==> config.mk <==
export PLATFORM = asap7
export DESIGN_NAME = ripple_count_monitor_flat
export DESIGN_NICKNAME = d
export VERILOG_FILES = /design/src/rtl/ripple_count_monitor_pkg.sv /design/src/rtl/ripple_count_monitor_if.sv /design/src/rtl/ripple_count_monitor_sync_stable_filter.sv /design/src/rtl/ripple_count_monitor.sv /design/src/flat_wrapper.sv
export SDC_FILE = /design/constraint.sdc
export NUM_CORES = 1
export LEC_CHECK = 0
export ABC_AREA = 1
export BUFFER_PORTS_ARGS = -buffer_cell BUFx2_ASAP7_75t_R
export CAP_MARGIN = 20
export CORE_UTILIZATION = 42
export CORNER = WC
export DETAILED_ROUTE_END_ITERATION = 16
export GPL_TIMING_DRIVEN = 0
export HOLD_SLACK_MARGIN = 8.0
export PLACE_DENSITY = 0.66
export SLEW_MARGIN = 20
export SYNTH_ARGS = -nofsm -noshare
export SYNTH_HDL_FRONTEND = slang
export SYNTH_SLANG_ARGS = --single-unit
==> constraint.sdc <==
# times in ps, capacitances in fF
create_clock -name i_clk -period 600 [get_ports i_clk]
set_clock_uncertainty 5 [all_clocks]
set_input_delay 30 -clock i_clk [delete_from_list [all_inputs] [get_ports i_clk]]
set_output_delay 30 -clock i_clk [all_outputs]
set_load 0.5 [all_outputs]
==> src/rtl/ripple_count_monitor_pkg.sv <==
// Shared FSM encodings, transition classes and tally helpers for ripple_count_monitor.
// The RIPPLE_MON_MISS_CNT_EN build uses MISS_W and sat_add_miss for the skipped-count tally.
package ripple_count_monitor_pkg;

  localparam logic [1:0] S_INIT  = 2'd0;
  localparam logic [1:0] S_TRACK = 2'd1;
  localparam logic [1:0] S_ERR   = 2'd2;

  localparam int MISS_W = 8;

  typedef enum logic [2:0] {
    T_NONE,
    T_STEP,
    T_RESTART,
    T_SKIP,
    T_BACK
  } trans_t;

  function automatic logic [MISS_W-1:0] sat_add_miss(input logic [MISS_W-1:0] a,
                                                    input logic [MISS_W-1:0] b);
    logic [MISS_W:0] sum;
    sum = {1'b0, a} + {1'b0, b};
    return sum[MISS_W] ? {MISS_W{1'b1}} : sum[MISS_W-1:0];
  endfunction

endpackage

==> src/rtl/ripple_count_monitor_if.sv <==
// Bus between the ripple counter domain / system logic and ripple_count_monitor.
// miss_cnt exists only when RIPPLE_MON_MISS_CNT_EN is defined.
interface ripple_count_monitor_if #(
  parameter int CNT_W  = 4,
  parameter int WRAP_W = 8
);
  import ripple_count_monitor_pkg::*;

  logic [CNT_W-1:0]  cnt_in;
  logic              err_clr;
  logic              cnt_valid;
  logic [CNT_W-1:0]  cnt_out;
  logic              step;
  logic              wrap;
  logic              restart;
  logic [WRAP_W-1:0] wrap_cnt;
  logic              seq_err;
  logic [1:0]        state;
`ifdef RIPPLE_MON_MISS_CNT_EN
  logic [MISS_W-1:0] miss_cnt;
`endif

  modport master (
    output cnt_in, err_clr,
    input  cnt_valid, cnt_out, step, wrap, restart, wrap_cnt, seq_err, state
`ifdef RIPPLE_MON_MISS_CNT_EN
    , input miss_cnt
`endif
  );

  modport slave (
    input  cnt_in, err_clr,
    output cnt_valid, cnt_out, step, wrap, restart, wrap_cnt, seq_err, state
`ifdef RIPPLE_MON_MISS_CNT_EN
    , output miss_cnt
`endif
  );

endinterface

==> src/rtl/ripple_count_monitor_sync_stable_filter.sv <==
// Two-flop synchroniser plus stability filter for a multi-bit ripple count.
// Bits of a ripple count resolve at different times, so only a value held STABLE_N edges is trusted.
module sync_stable_filter #(
  parameter int CNT_W    = 4,
  parameter int STABLE_N = 2
) (
  input  logic             i_clk,
  input  logic             i_clr,
  input  logic [CNT_W-1:0] i_cnt,
  input  logic             i_rearm,
  output logic             o_settled,
  output logic [CNT_W-1:0] o_value
);

  localparam int LEFT_W = (STABLE_N > 1) ? $clog2(STABLE_N) : 1;
  localparam logic [LEFT_W-1:0] LEFT_LOAD = LEFT_W'(STABLE_N - 1);

  logic [CNT_W-1:0]  r_s1;
  logic [CNT_W-1:0]  r_s2;
  logic [LEFT_W-1:0] r_left;
  logic              r_armed;
  logic              w_moving;

  // s2 is about to take a new value at the coming edge
  assign w_moving = (r_s1 != r_s2);

  always_ff @(posedge i_clk) begin
    if (i_clr) begin
      r_s1    <= '0;
      r_s2    <= '0;
      r_left  <= LEFT_LOAD;
      r_armed <= 1'b1;
    end else begin
      r_s1 <= i_cnt;
      r_s2 <= r_s1;
      if (w_moving || i_rearm) begin
        r_left  <= LEFT_LOAD;
        r_armed <= 1'b1;
      end else if (r_armed) begin
        if (r_left == '0) begin
          r_armed <= 1'b0;
        end else begin
          r_left <= r_left - LEFT_W'(1);
        end
      end
    end
  end

  // One pulse per settle event: armed drops on the edge that consumes it
  assign o_settled = r_armed && !w_moving && (r_left == '0);
  assign o_value   = r_s2;

endmodule

==> src/rtl/ripple_count_monitor.sv <==
// Settled-count tracker for an asynchronous ripple up-counter: step/wrap/restart pulses, wrap tally,
// sticky sequence error. Optional skipped-count tally under RIPPLE_MON_MISS_CNT_EN.
module ripple_count_monitor
  import ripple_count_monitor_pkg::*;
#(
  parameter int CNT_W    = 4,
  parameter int STABLE_N = 2,
  parameter int WRAP_W   = 8
) (
  input  logic                   i_clk,
  input  logic                   i_clr,
  ripple_count_monitor_if.slave  bus
);

  localparam logic [CNT_W-1:0] CNT_MAX = {CNT_W{1'b1}};

  logic              w_settled;
  logic [CNT_W-1:0]  w_value;
  logic [CNT_W-1:0]  w_next;
  logic              w_rearm;
  trans_t            w_trans;

  logic [1:0]        r_state;
  logic              r_cnt_valid;
  logic [CNT_W-1:0]  r_cnt_out;
  logic              r_step;
  logic              r_wrap;
  logic              r_restart;
  logic [WRAP_W-1:0] r_wrap_cnt;
  logic              r_seq_err;
`ifdef RIPPLE_MON_MISS_CNT_EN
  logic [MISS_W-1:0] r_miss_cnt;
  logic [CNT_W-1:0]  w_gap;
  assign w_gap = w_value - r_cnt_out - CNT_W'(1);
`endif

  // Leaving S_ERR (or an illegal state) must re-acquire even if the count never moves again
  assign w_rearm = ((r_state == S_ERR) && bus.err_clr) ||
                   ((r_state != S_INIT) && (r_state != S_TRACK) && (r_state != S_ERR));

  sync_stable_filter #(
    .CNT_W    (CNT_W),
    .STABLE_N (STABLE_N)
  ) u_filter (
    .i_clk     (i_clk),
    .i_clr     (i_clr),
    .i_cnt     (bus.cnt_in),
    .i_rearm   (w_rearm),
    .o_settled (w_settled),
    .o_value   (w_value)
  );

  assign w_next = r_cnt_out + CNT_W'(1);

  always_comb begin
    w_trans = T_NONE;
    if (w_settled && (w_value != r_cnt_out)) begin
      if (w_value == w_next) begin
        w_trans = T_STEP;
      end else if (w_value == '0) begin
        w_trans = T_RESTART;
      end else if (w_value > r_cnt_out) begin
        w_trans = T_SKIP;
      end else begin
        w_trans = T_BACK;
      end
    end
  end

  always_ff @(posedge i_clk) begin
    if (i_clr) begin
      r_state     <= S_INIT;
      r_cnt_valid <= 1'b0;
      r_cnt_out   <= '0;
      r_step      <= 1'b0;
      r_wrap      <= 1'b0;
      r_restart   <= 1'b0;
      r_wrap_cnt  <= '0;
      r_seq_err   <= 1'b0;
`ifdef RIPPLE_MON_MISS_CNT_EN
      r_miss_cnt  <= '0;
`endif
    end else begin
      r_step    <= 1'b0;
      r_wrap    <= 1'b0;
      r_restart <= 1'b0;
      case (r_state)
        S_INIT: begin
          if (w_settled) begin
            r_cnt_out   <= w_value;
            r_cnt_valid <= 1'b1;
            r_state     <= S_TRACK;
          end
        end
        S_TRACK: begin
          case (w_trans)
            T_STEP: begin
              r_cnt_out <= w_value;
              r_step    <= 1'b1;
              if (r_cnt_out == CNT_MAX) begin
                r_wrap <= 1'b1;
                if (r_wrap_cnt != {WRAP_W{1'b1}}) begin
                  r_wrap_cnt <= r_wrap_cnt + WRAP_W'(1);
                end
              end
            end
            T_RESTART: begin
              r_cnt_out <= '0;
              r_restart <= 1'b1;
            end
            T_SKIP, T_BACK: begin
              r_cnt_out <= w_value;
              r_seq_err <= 1'b1;
              r_state   <= S_ERR;
`ifdef RIPPLE_MON_MISS_CNT_EN
              if (w_trans == T_SKIP) begin
                r_miss_cnt <= sat_add_miss(r_miss_cnt, MISS_W'(w_gap));
              end
`endif
            end
            default: ;
          endcase
        end
        S_ERR: begin
          if (bus.err_clr) begin
            r_state     <= S_INIT;
            r_cnt_valid <= 1'b0;
            r_seq_err   <= 1'b0;
`ifdef RIPPLE_MON_MISS_CNT_EN
            r_miss_cnt  <= '0;
`endif
          end else if (w_settled) begin
            r_cnt_out <= w_value;
          end
        end
        default: begin
          r_state     <= S_INIT;
          r_cnt_valid <= 1'b0;
        end
      endcase
    end
  end

  assign bus.cnt_valid = r_cnt_valid;
  assign bus.cnt_out   = r_cnt_out;
  assign bus.step      = r_step;
  assign bus.wrap      = r_wrap;
  assign bus.restart   = r_restart;
  assign bus.wrap_cnt  = r_wrap_cnt;
  assign bus.seq_err   = r_seq_err;
  assign bus.state     = r_state;
`ifdef RIPPLE_MON_MISS_CNT_EN
  assign bus.miss_cnt  = r_miss_cnt;
`endif

endmodule
==> src/flat_wrapper.sv <==
// flat-port wrapper written by rule: the top's interface ports become plain ports
module ripple_count_monitor_flat import ripple_count_monitor_pkg::*;
#(
  parameter int CNT_W    = 4,
  parameter int STABLE_N = 2,
  parameter int WRAP_W   = 8
)
  (i_clk, i_clr, bus_cnt_in, bus_err_clr, bus_cnt_valid, bus_cnt_out, bus_step, bus_wrap, bus_restart, bus_wrap_cnt, bus_seq_err, bus_state);
  ripple_count_monitor_if #(.CNT_W(CNT_W), .WRAP_W(WRAP_W)) bus_i ();
  input  logic i_clk;
  input  logic i_clr;
  input wire logic [$bits(bus_i.cnt_in)-1:0] bus_cnt_in;
  input wire logic [$bits(bus_i.err_clr)-1:0] bus_err_clr;
  output wire logic [$bits(bus_i.cnt_valid)-1:0] bus_cnt_valid;
  output wire logic [$bits(bus_i.cnt_out)-1:0] bus_cnt_out;
  output wire logic [$bits(bus_i.step)-1:0] bus_step;
  output wire logic [$bits(bus_i.wrap)-1:0] bus_wrap;
  output wire logic [$bits(bus_i.restart)-1:0] bus_restart;
  output wire logic [$bits(bus_i.wrap_cnt)-1:0] bus_wrap_cnt;
  output wire logic [$bits(bus_i.seq_err)-1:0] bus_seq_err;
  output wire logic [$bits(bus_i.state)-1:0] bus_state;
  assign bus_i.cnt_in = bus_cnt_in;
  assign bus_i.err_clr = bus_err_clr;
  assign bus_cnt_valid = bus_i.cnt_valid;
  assign bus_cnt_out = bus_i.cnt_out;
  assign bus_step = bus_i.step;
  assign bus_wrap = bus_i.wrap;
  assign bus_restart = bus_i.restart;
  assign bus_wrap_cnt = bus_i.wrap_cnt;
  assign bus_seq_err = bus_i.seq_err;
  assign bus_state = bus_i.state;
  ripple_count_monitor #(.CNT_W(CNT_W), .STABLE_N(STABLE_N), .WRAP_W(WRAP_W)) u_core (.i_clk(i_clk), .i_clr(i_clr), .bus(bus_i));
endmodule
==> results.txt, run 1 <==
----------------------------------------------------
[Outcome]
  Result of the run ... finished clean

[Clock tree]
  CTS tree ... done
  Clock transition at the registers of the reported paths ... 42 ps
  Number of buffers created by CTS ... 5
  Quantity of gates resized following cts ... 0
  Post CTS Setup Buffer Count ... 0
  Cell at the root of the clock tree ... BUFx2
  Clock Sink Count ... 29
  Maximum root-to-sink buffer count ... 2
  Clock latency at the later pin of the worst-skew pair ... approximately 73 ps
  Post-CTS Hold Buffers ... 14
  Htree depth ... 2

[Floorplanning]
  Area of the die ... 96.4 um^2
  Area of the core ... between 50 and 60 um^2
  Die span in x ... approximately 9.8 um
  # IOs ... 26
  Num rows ... 28
  Initial core utilization ... 43.7%
  Vert. Die Dim ... roughly 9.8 um

[Drt]
  Number of search-and-repair iterations in the first detailed-routing pass ... 2
  Vias per inst ... 5.36
  Post-detailed-route DRC marker count ... 0
  DRT antenna net count ... 0
  Routed length per placed instance ... 1.34 um
  Total length of routed wires ... 397 um
  Number of DRC markers in iteration 0 ... 13
  Vias ... roughly 1600

[Critical path]
  Crit. End Element ... flip-flop
  Critical path's largest stage delay ... 117 ps
  Family with the most delay on the worst path ... simple AND/OR/NAND/NOR gates
  Largest driver fanout on the critical path ... 9
  Arrival time of the worst setup path ... about 470 ps
  Origin of the critical flop-to-flop path ... u_core.bus.cnt_out[1]
  Critical Path Start ... u_core.bus.cnt_out[1]
  FF-to-FF path depth ... 6
  Worst setup path class ... flip-flop to flip-flop
  Capturing instance or port of the critical path ... u_core.bus.wrap
  Kind of launch point of the worst setup path ... flip-flop
  Combined buffer and inverter count along the critical path ... 0
  Cell-by-cell listing of the critical path ... XOR2x2 > NOR2x2 > NAND2x2 > NAND3x2 > NOR2x2 > AND4x2
  Internal reg-to-reg setup slack ... 179 ps
  Data required time at the worst endpoint ... 647 ps
  Total number of cells along the worst setup path ... 6
  Capture instance of the worst register-to-register path ... u_core.bus.wrap
  Crit-path slowest cell ... DFFHQNx1
  Most prevalent standard cell on the critical path ... NOR2x2

[Placed design]
  Pre-CTS WS ... 184 ps
  Instance area at placement ... ~29 um^2
  Port-buffer cells ... 25
  Weighted congestion reported at the end of routability-driven placement ... 0.495
  Cell Count Post-Placement ... 276
  Hpwl dp ... 309 um

[Yosys]
  Top post-synthesis cells by area ... DFFHQNx1, XOR2x2, NOR2x1
  Number of distinct library cells after synthesis ... 28
  Cell type with the highest aggregate area in the netlist ... DFFHQNx1
  Share of the synthesized area in the top cell type ... 33.0%
  Synthesized area per cell ... 0.132 um^2
  Synthesized netlist net count ... a little over 200
  Yosys warns ... 1
  Sequential fraction of the synthesis area ... 33.0%
  Cell count after synthesis ... 195
  Post-synthesis instance area ... 25.7 um^2
  Register bit count reported by yosys ... 29

[Layout]
  Commonest cells after routing, fill and taps aside ... BUFx2, DFFHQNx1, INVx1
  Antenna cell count ... 0
  Share of post-route cells with drive strength above 1 ... 40.2%
  Fillers ... 324
  Cell area after layout ... 30.7 um^2
  P&R area growth vs syn ... 19.6%
  Commonest non-fill, non-tap cell in the layout ... BUFx2
  Post-Layout Cell Count ... 297
  Count of nets after finishing ... 248

[STA]
  Final Setup Violations ... 0
  Setup_tns ... 0 ps
  Max frequency ... 2.38 GHz
  Min Hold Slack ... 14.4 ps
  Normalized max-slew margin ... just under 70%
  Count of final max-slew check failures ... 0
  Post-route minimum period ... 421 ps
  Setup repair after global routing missed its margin ... no
  Least-Margin Pin Slew ... between 100 and 150 ps
  Final period utilization ... 70.1%
  Final count of hold timing violations ... 0
  Crit path setup slack, layout ... about 180 ps

[Power and ir drop]
  Sw Pwr ... approximately 0.022 mW
  Highest ir drop seen on vdd ... 0.670 mV
  Portion of total power attributed to the clock network ... a little under 30%
  Fraction of power spent switching nets ... 25.9%
  Internal ... roughly 0.062 mW
  Power share of the sequential group ... a little under three fifths
  Total power divided by cell area ... ~2700 nW/um^2
  Logic pwr share ... 14.6%
  Leakage power of the design ... 381 nW

[Global routing]
  Pin count of the biggest net entering global routing ... 11
  Global-route usage over all layers ... 5.39%
  Remaining Overflow, GRT ... 0
  Wire length of the first global-routing pass ... between 600 and 700 um
  Via count of the first global-routing pass ... roughly 1600

[Flow run]
  Max-Cap Viols ... 0

[Min path]
  Worst hold path type ... primary input to flip-flop

----------------------------------------------------
synthesized netlist by cell type (all sizes together):
master / instances
OR4: 1
XOR2: 15
XNOR2: 6
AOI21: 15
NAND2: 20
NOR2: 23
AND3: 2
AO21: 3
BUF: 5
INV: 33
OR3: 4
OR2: 4
DFFHQN: 29
AND4: 2
NOR3: 3
OAI21: 10
NAND3: 11
OAI22: 1
AND2: 8
state kept, by name (all words and copies together) (netlist names):
signal,cells
u_core.bus.state,2
u_core.bus.step,1
u_core.u_filter.r_s1,4
u_core.bus.cnt_valid,1
u_core.bus.wrap,1
u_core.u_filter.r_armed,1
u_core.u_filter.o_value,4
u_core.bus.seq_err,1
u_core.bus.cnt_out,4
u_core.u_filter.r_left,1
u_core.bus.wrap_cnt,8
u_core.bus.restart,1
how the worst min path moves through the flow:
stage / start / slack, ps / endpoint / cells past startpoint
floorplan: bus_cnt_in[0] / 36 / u_core.u_filter.r_s1[0] / 1
global placement: bus_cnt_in[1] / 62 / u_core.u_filter.r_s1[1] / 2
detailed placement: bus_cnt_in[1] / 62 / u_core.u_filter.r_s1[1] / 2
CTS: i_clr / 11 / u_core.bus.seq_err / 4
global route: i_clr / 10 / u_core.bus.seq_err / 4
finish: i_clr / 14 / u_core.bus.seq_err / 4
cell type report:
| cell class | instances | area (um^2) | share of cell area [%] |
|---|---|---|---|
| sequential | 29 | 8.46 | 27.6 |
| inverter | 33 | 1.59 | 5.18 |
| tap | 56 | 1.63 | 5.32 |
| buffer | 5 | 0.583 | 1.90 |
| multi-input combinational | 128 | 15.0 | 49.0 |
| timing repair buffer | 39 | 2.84 | 9.26 |
| clock buffer | 7 | 0.554 | 1.81 |
kinds of logic after synthesis:
family	synth area share, %
buffers and inverters	8.47
AO/OA/AOI/OAI	13.0
AND/OR/NAND/NOR	32.4
flip-flops	33.0
XOR/XNOR	13.1
per-layer routing:
metal / global-route usage [%] / vias up / part of all wire [%] / wire, um
M2: 12.2 / 827 / 43 / 171
M4: 1.83 / 20 / 5.8 / 23
M3: 9.93 / 52 / 46 / 183
M7: 0 / - / 0 / 0
M5: 2.47 / 0 / 4.5 / 18
M6: 0 / 0 / 0 / 0
M1: - / 692 / - / -
metrics by stage:
stage          power (mW)  util, %
2_1_floorplan      0.0577        -
3_3_place_gp       0.0594     49.5
3_5_place_dp       0.0595     49.5
4_1_cts            0.0841     52.2
5_1_grt            0.0862     52.2
6_report           0.0836     52.2
power groups by stage:
stage	Clock, mW	Combinational (mW)	Sequential [mW]
after floorplan	0	0.00945	0.0483
after global placement	0	0.0110	0.0484
after detailed placement	0	0.0111	0.0484
after CTS	0.0253	0.0123	0.0465
after global routing	0.0267	0.0129	0.0466
final	0.0249	0.0122	0.0465
worst reg2reg max path: stages (launching register included):
cell and delay, ps:
DFFHQNx1 117, XOR2x2 80, NOR2x2 25, NAND2x2 27, NAND3x2 25, NOR2x2 53, AND4x2 69
(Power assumes the default switching activity.)
==> run 2, diff against run 1 <==
Clock period 600 ps to 390 ps, I/O delays scaled along.
==> run 2 against run 1 <==
Against the previous run: the run now ends with setup timing unresolved; final cell count rose by 5.1%; largest cell class unchanged; largest power group is now the clock network; design area grew 6.4%; total power grew 97%; via count is 5.2% higher; count of clock-buffer cells in the layout grew 1.
==> results.txt, run 2 (synthesis gave the netlist of run 1 again) <==
----------------------------------------------------
[Outcome]
  Result of the run ... finished, violations left
  Failing checks ... setup timing

[Layout]
  Fillers ... 327
  Flip-flop count of the largest register after layout ... 8
  Commonest cells after routing, fill and taps aside ... BUFx2, DFFHQNx1, INVx1
  Cell area after layout ... 32.7 um^2
  Count of nets after finishing ... 262
  P&R area growth vs syn ... 27.3%
  Share of post-route cells with drive strength above 1 ... 44.5%
  Commonest non-fill, non-tap cell in the layout ... BUFx2
  Antenna cell count ... 0

[Floorplanning]
  Num rows ... 28
  # IOs ... 26
  Area of the die ... 96.4 um^2
  Area of the core ... 58.8 um^2
  Die span in x ... approximately 9.8 um
  Initial core utilization ... between 40% and 50%
  Vert. Die Dim ... between 9 and 10 um

[Critical path]
  Combined buffer and inverter count along the critical path ... 0
  Cell-by-cell listing of the critical path ... XOR2x2 > NAND2x1 > NAND2x1 > NOR3x1 > NAND2x2 > OAI21x1 > AOI21x1
  Arrival time of the worst setup path ... between 400 and 500 ps
  Crit. End Element ... flip-flop
  Worst setup path class ... flip-flop to flip-flop
  Family with the most delay on the worst path ... simple AND/OR/NAND/NOR gates
  Data required time at the worst endpoint ... 436 ps
  Critical path's largest stage delay ... 119 ps
  Kind of launch point of the worst setup path ... flip-flop
  Crit-path slowest cell ... DFFHQNx1
  Largest driver fanout on the critical path ... 8
  Most prevalent standard cell on the critical path ... NAND2x1

[STA]
  Final Setup Violations ... 13
  Min Hold Slack ... 14.0 ps
  Least-Margin Pin Slew ... 104 ps
  Max frequency ... between 2 and 2.5 GHz
  Final count of hold timing violations ... 0
  Setup_tns ... -154 ps
  Count of final max-slew check failures ... 0
  Normalized max-slew margin ... roughly 68%
  Final period utilization ... 104%
  Crit path setup slack, layout ... -16.8 ps
  Setup repair after global routing missed its margin ... yes
  Post-route minimum period ... 407 ps

[Clock tree]
  Htree depth ... 2
  Clock latency at the later pin of the worst-skew pair ... 75 ps
  Clock transition at the registers of the reported paths ... 48 ps
  CTS tree ... done
  Number of buffers created by CTS ... 5
  Maximum root-to-sink buffer count ... 2
  Cell at the root of the clock tree ... BUFx2
  Clock Sink Count ... 29

[Min path]
  Worst hold path type ... primary input to flip-flop

[Power and ir drop]
  Sw Pwr ... 0.0367 mW
  Total power divided by cell area ... 5030 nW/um^2
  Fraction of power spent switching nets ... 22.3%
  Portion of total power attributed to the clock network ... 44.0%
  Internal ... 0.127 mW
  Power share of the sequential group ... 43.5%
  Leakage power of the design ... 429 nW
  Logic pwr share ... 12.5%
  Highest ir drop seen on vdd ... 1.76 mV

[Global routing]
  Pin count of the biggest net entering global routing ... 11
  M3 Resource Use GR ... about a tenth
  M2 capacity usage during global routing ... 11.8%
  M4 usage in global routing ... about 2%
  Remaining Overflow, GRT ... 0
  Via count of the first global-routing pass ... 1670
  Global-route usage over all layers ... 5.51%
  Wire length of the first global-routing pass ... 691 um
  Busiest grt layer ... M2

[Drt]
  Routed length per placed instance ... 1.30 um
  Vias ... ~1700
  Wl on M2 ... 178 um
  Post-detailed-route DRC marker count ... 0
  Routed wire length on M4 ... roughly 20 um
  Detailed-routed wire length on M3 ... 191 um
  Number of search-and-repair iterations in the first detailed-routing pass ... 4
  Total length of routed wires ... 406 um
  DRT antenna net count ... 0
  Number of DRC markers in iteration 0 ... 14
  Vias per inst ... 5.37

[Placed design]
  Weighted congestion reported at the end of routability-driven placement ... 0.530
  Instance area at placement ... 29.1 um^2
  Hpwl dp ... 305 um
  Port-buffer cells ... 25

[Flow run]
  Max-Cap Viols ... 0

----------------------------------------------------
[run 2: final timing paths]
path	from	end	slack (ps)	cells after the start
worst max-delay path	u_core.u_filter.o_value[1]	u_core.bus.wrap_cnt[5]	-17	7
worst min-delay path	i_clr	u_core.bus.restart	14	4
worst max register to register	u_core.u_filter.o_value[1]	u_core.bus.wrap_cnt[5]	-17	7
worst min register to register	u_core.bus.cnt_valid	u_core.bus.cnt_valid	73	1
[run 2: final cells by class]
class | instances | area (um^2) | share of cell area, %
timing repair buffer | 53 | 4.02 | 12.3
clock buffer | 8 | 1.21 | 3.71
tap | 56 | 1.63 | 5.00
inverter | 33 | 1.60 | 4.91
multi-input combinational | 128 | 15.1 | 46.4
buffer | 5 | 0.583 | 1.79
sequential | 29 | 8.46 | 25.9
[run 2: stage by stage]
step | worst slack, ps | power, mW | utilization (%) | std cells
floorplan | 0.643 | 0.0887 | - | 195
finish | -16.8 | 0.164 | 55.6 | 312
global placement | -24.8 | 0.0912 | 49.5 | 276
global route | -26.4 | 0.168 | 55.6 | 312
detailed placement | -25.0 | 0.0912 | 49.5 | 276
CTS | -17.0 | 0.164 | 54.9 | 309
[run 2: tightest hold or removal path: cells and delay by family]
family / cells / cell delay [ps]
buffers and inverters: 2 / 48
AND/OR/NAND/NOR: 2 / 51
[run 2: repair_timing]
| action | 4_1_cts | 5_1_grt |
|---|---|---|
| gates resized for setup | 3 | 2 |
| pin swaps | 32 | 15 |
| setup buffers | 9 | 3 |
| endpoints found under the hold margin | 10 | 0 |
| setup endpoints to repair | 17 | 18 |
| hold buffers | 16 | 0 |
[run 2: metal layers]
metal / up-vias / share of wire, %
M2: 887 / 44
M4: 17 / 4.9
M6: 0 / 0
M1: 721 / -
M3: 49 / 47
M5: 0 / 3.7
M7: - / 0
[run 2: power by group through the flow]
stage	Clock (mW)	Combinational [mW]	Sequential, mW
after floorplan	0	0.0144	0.0742
after global routing	0.0753	0.0216	0.0715
after CTS	0.0729	0.0198	0.0714
after global placement	0	0.0168	0.0744
after detailed placement	0	0.0168	0.0744
final	0.0723	0.0206	0.0714
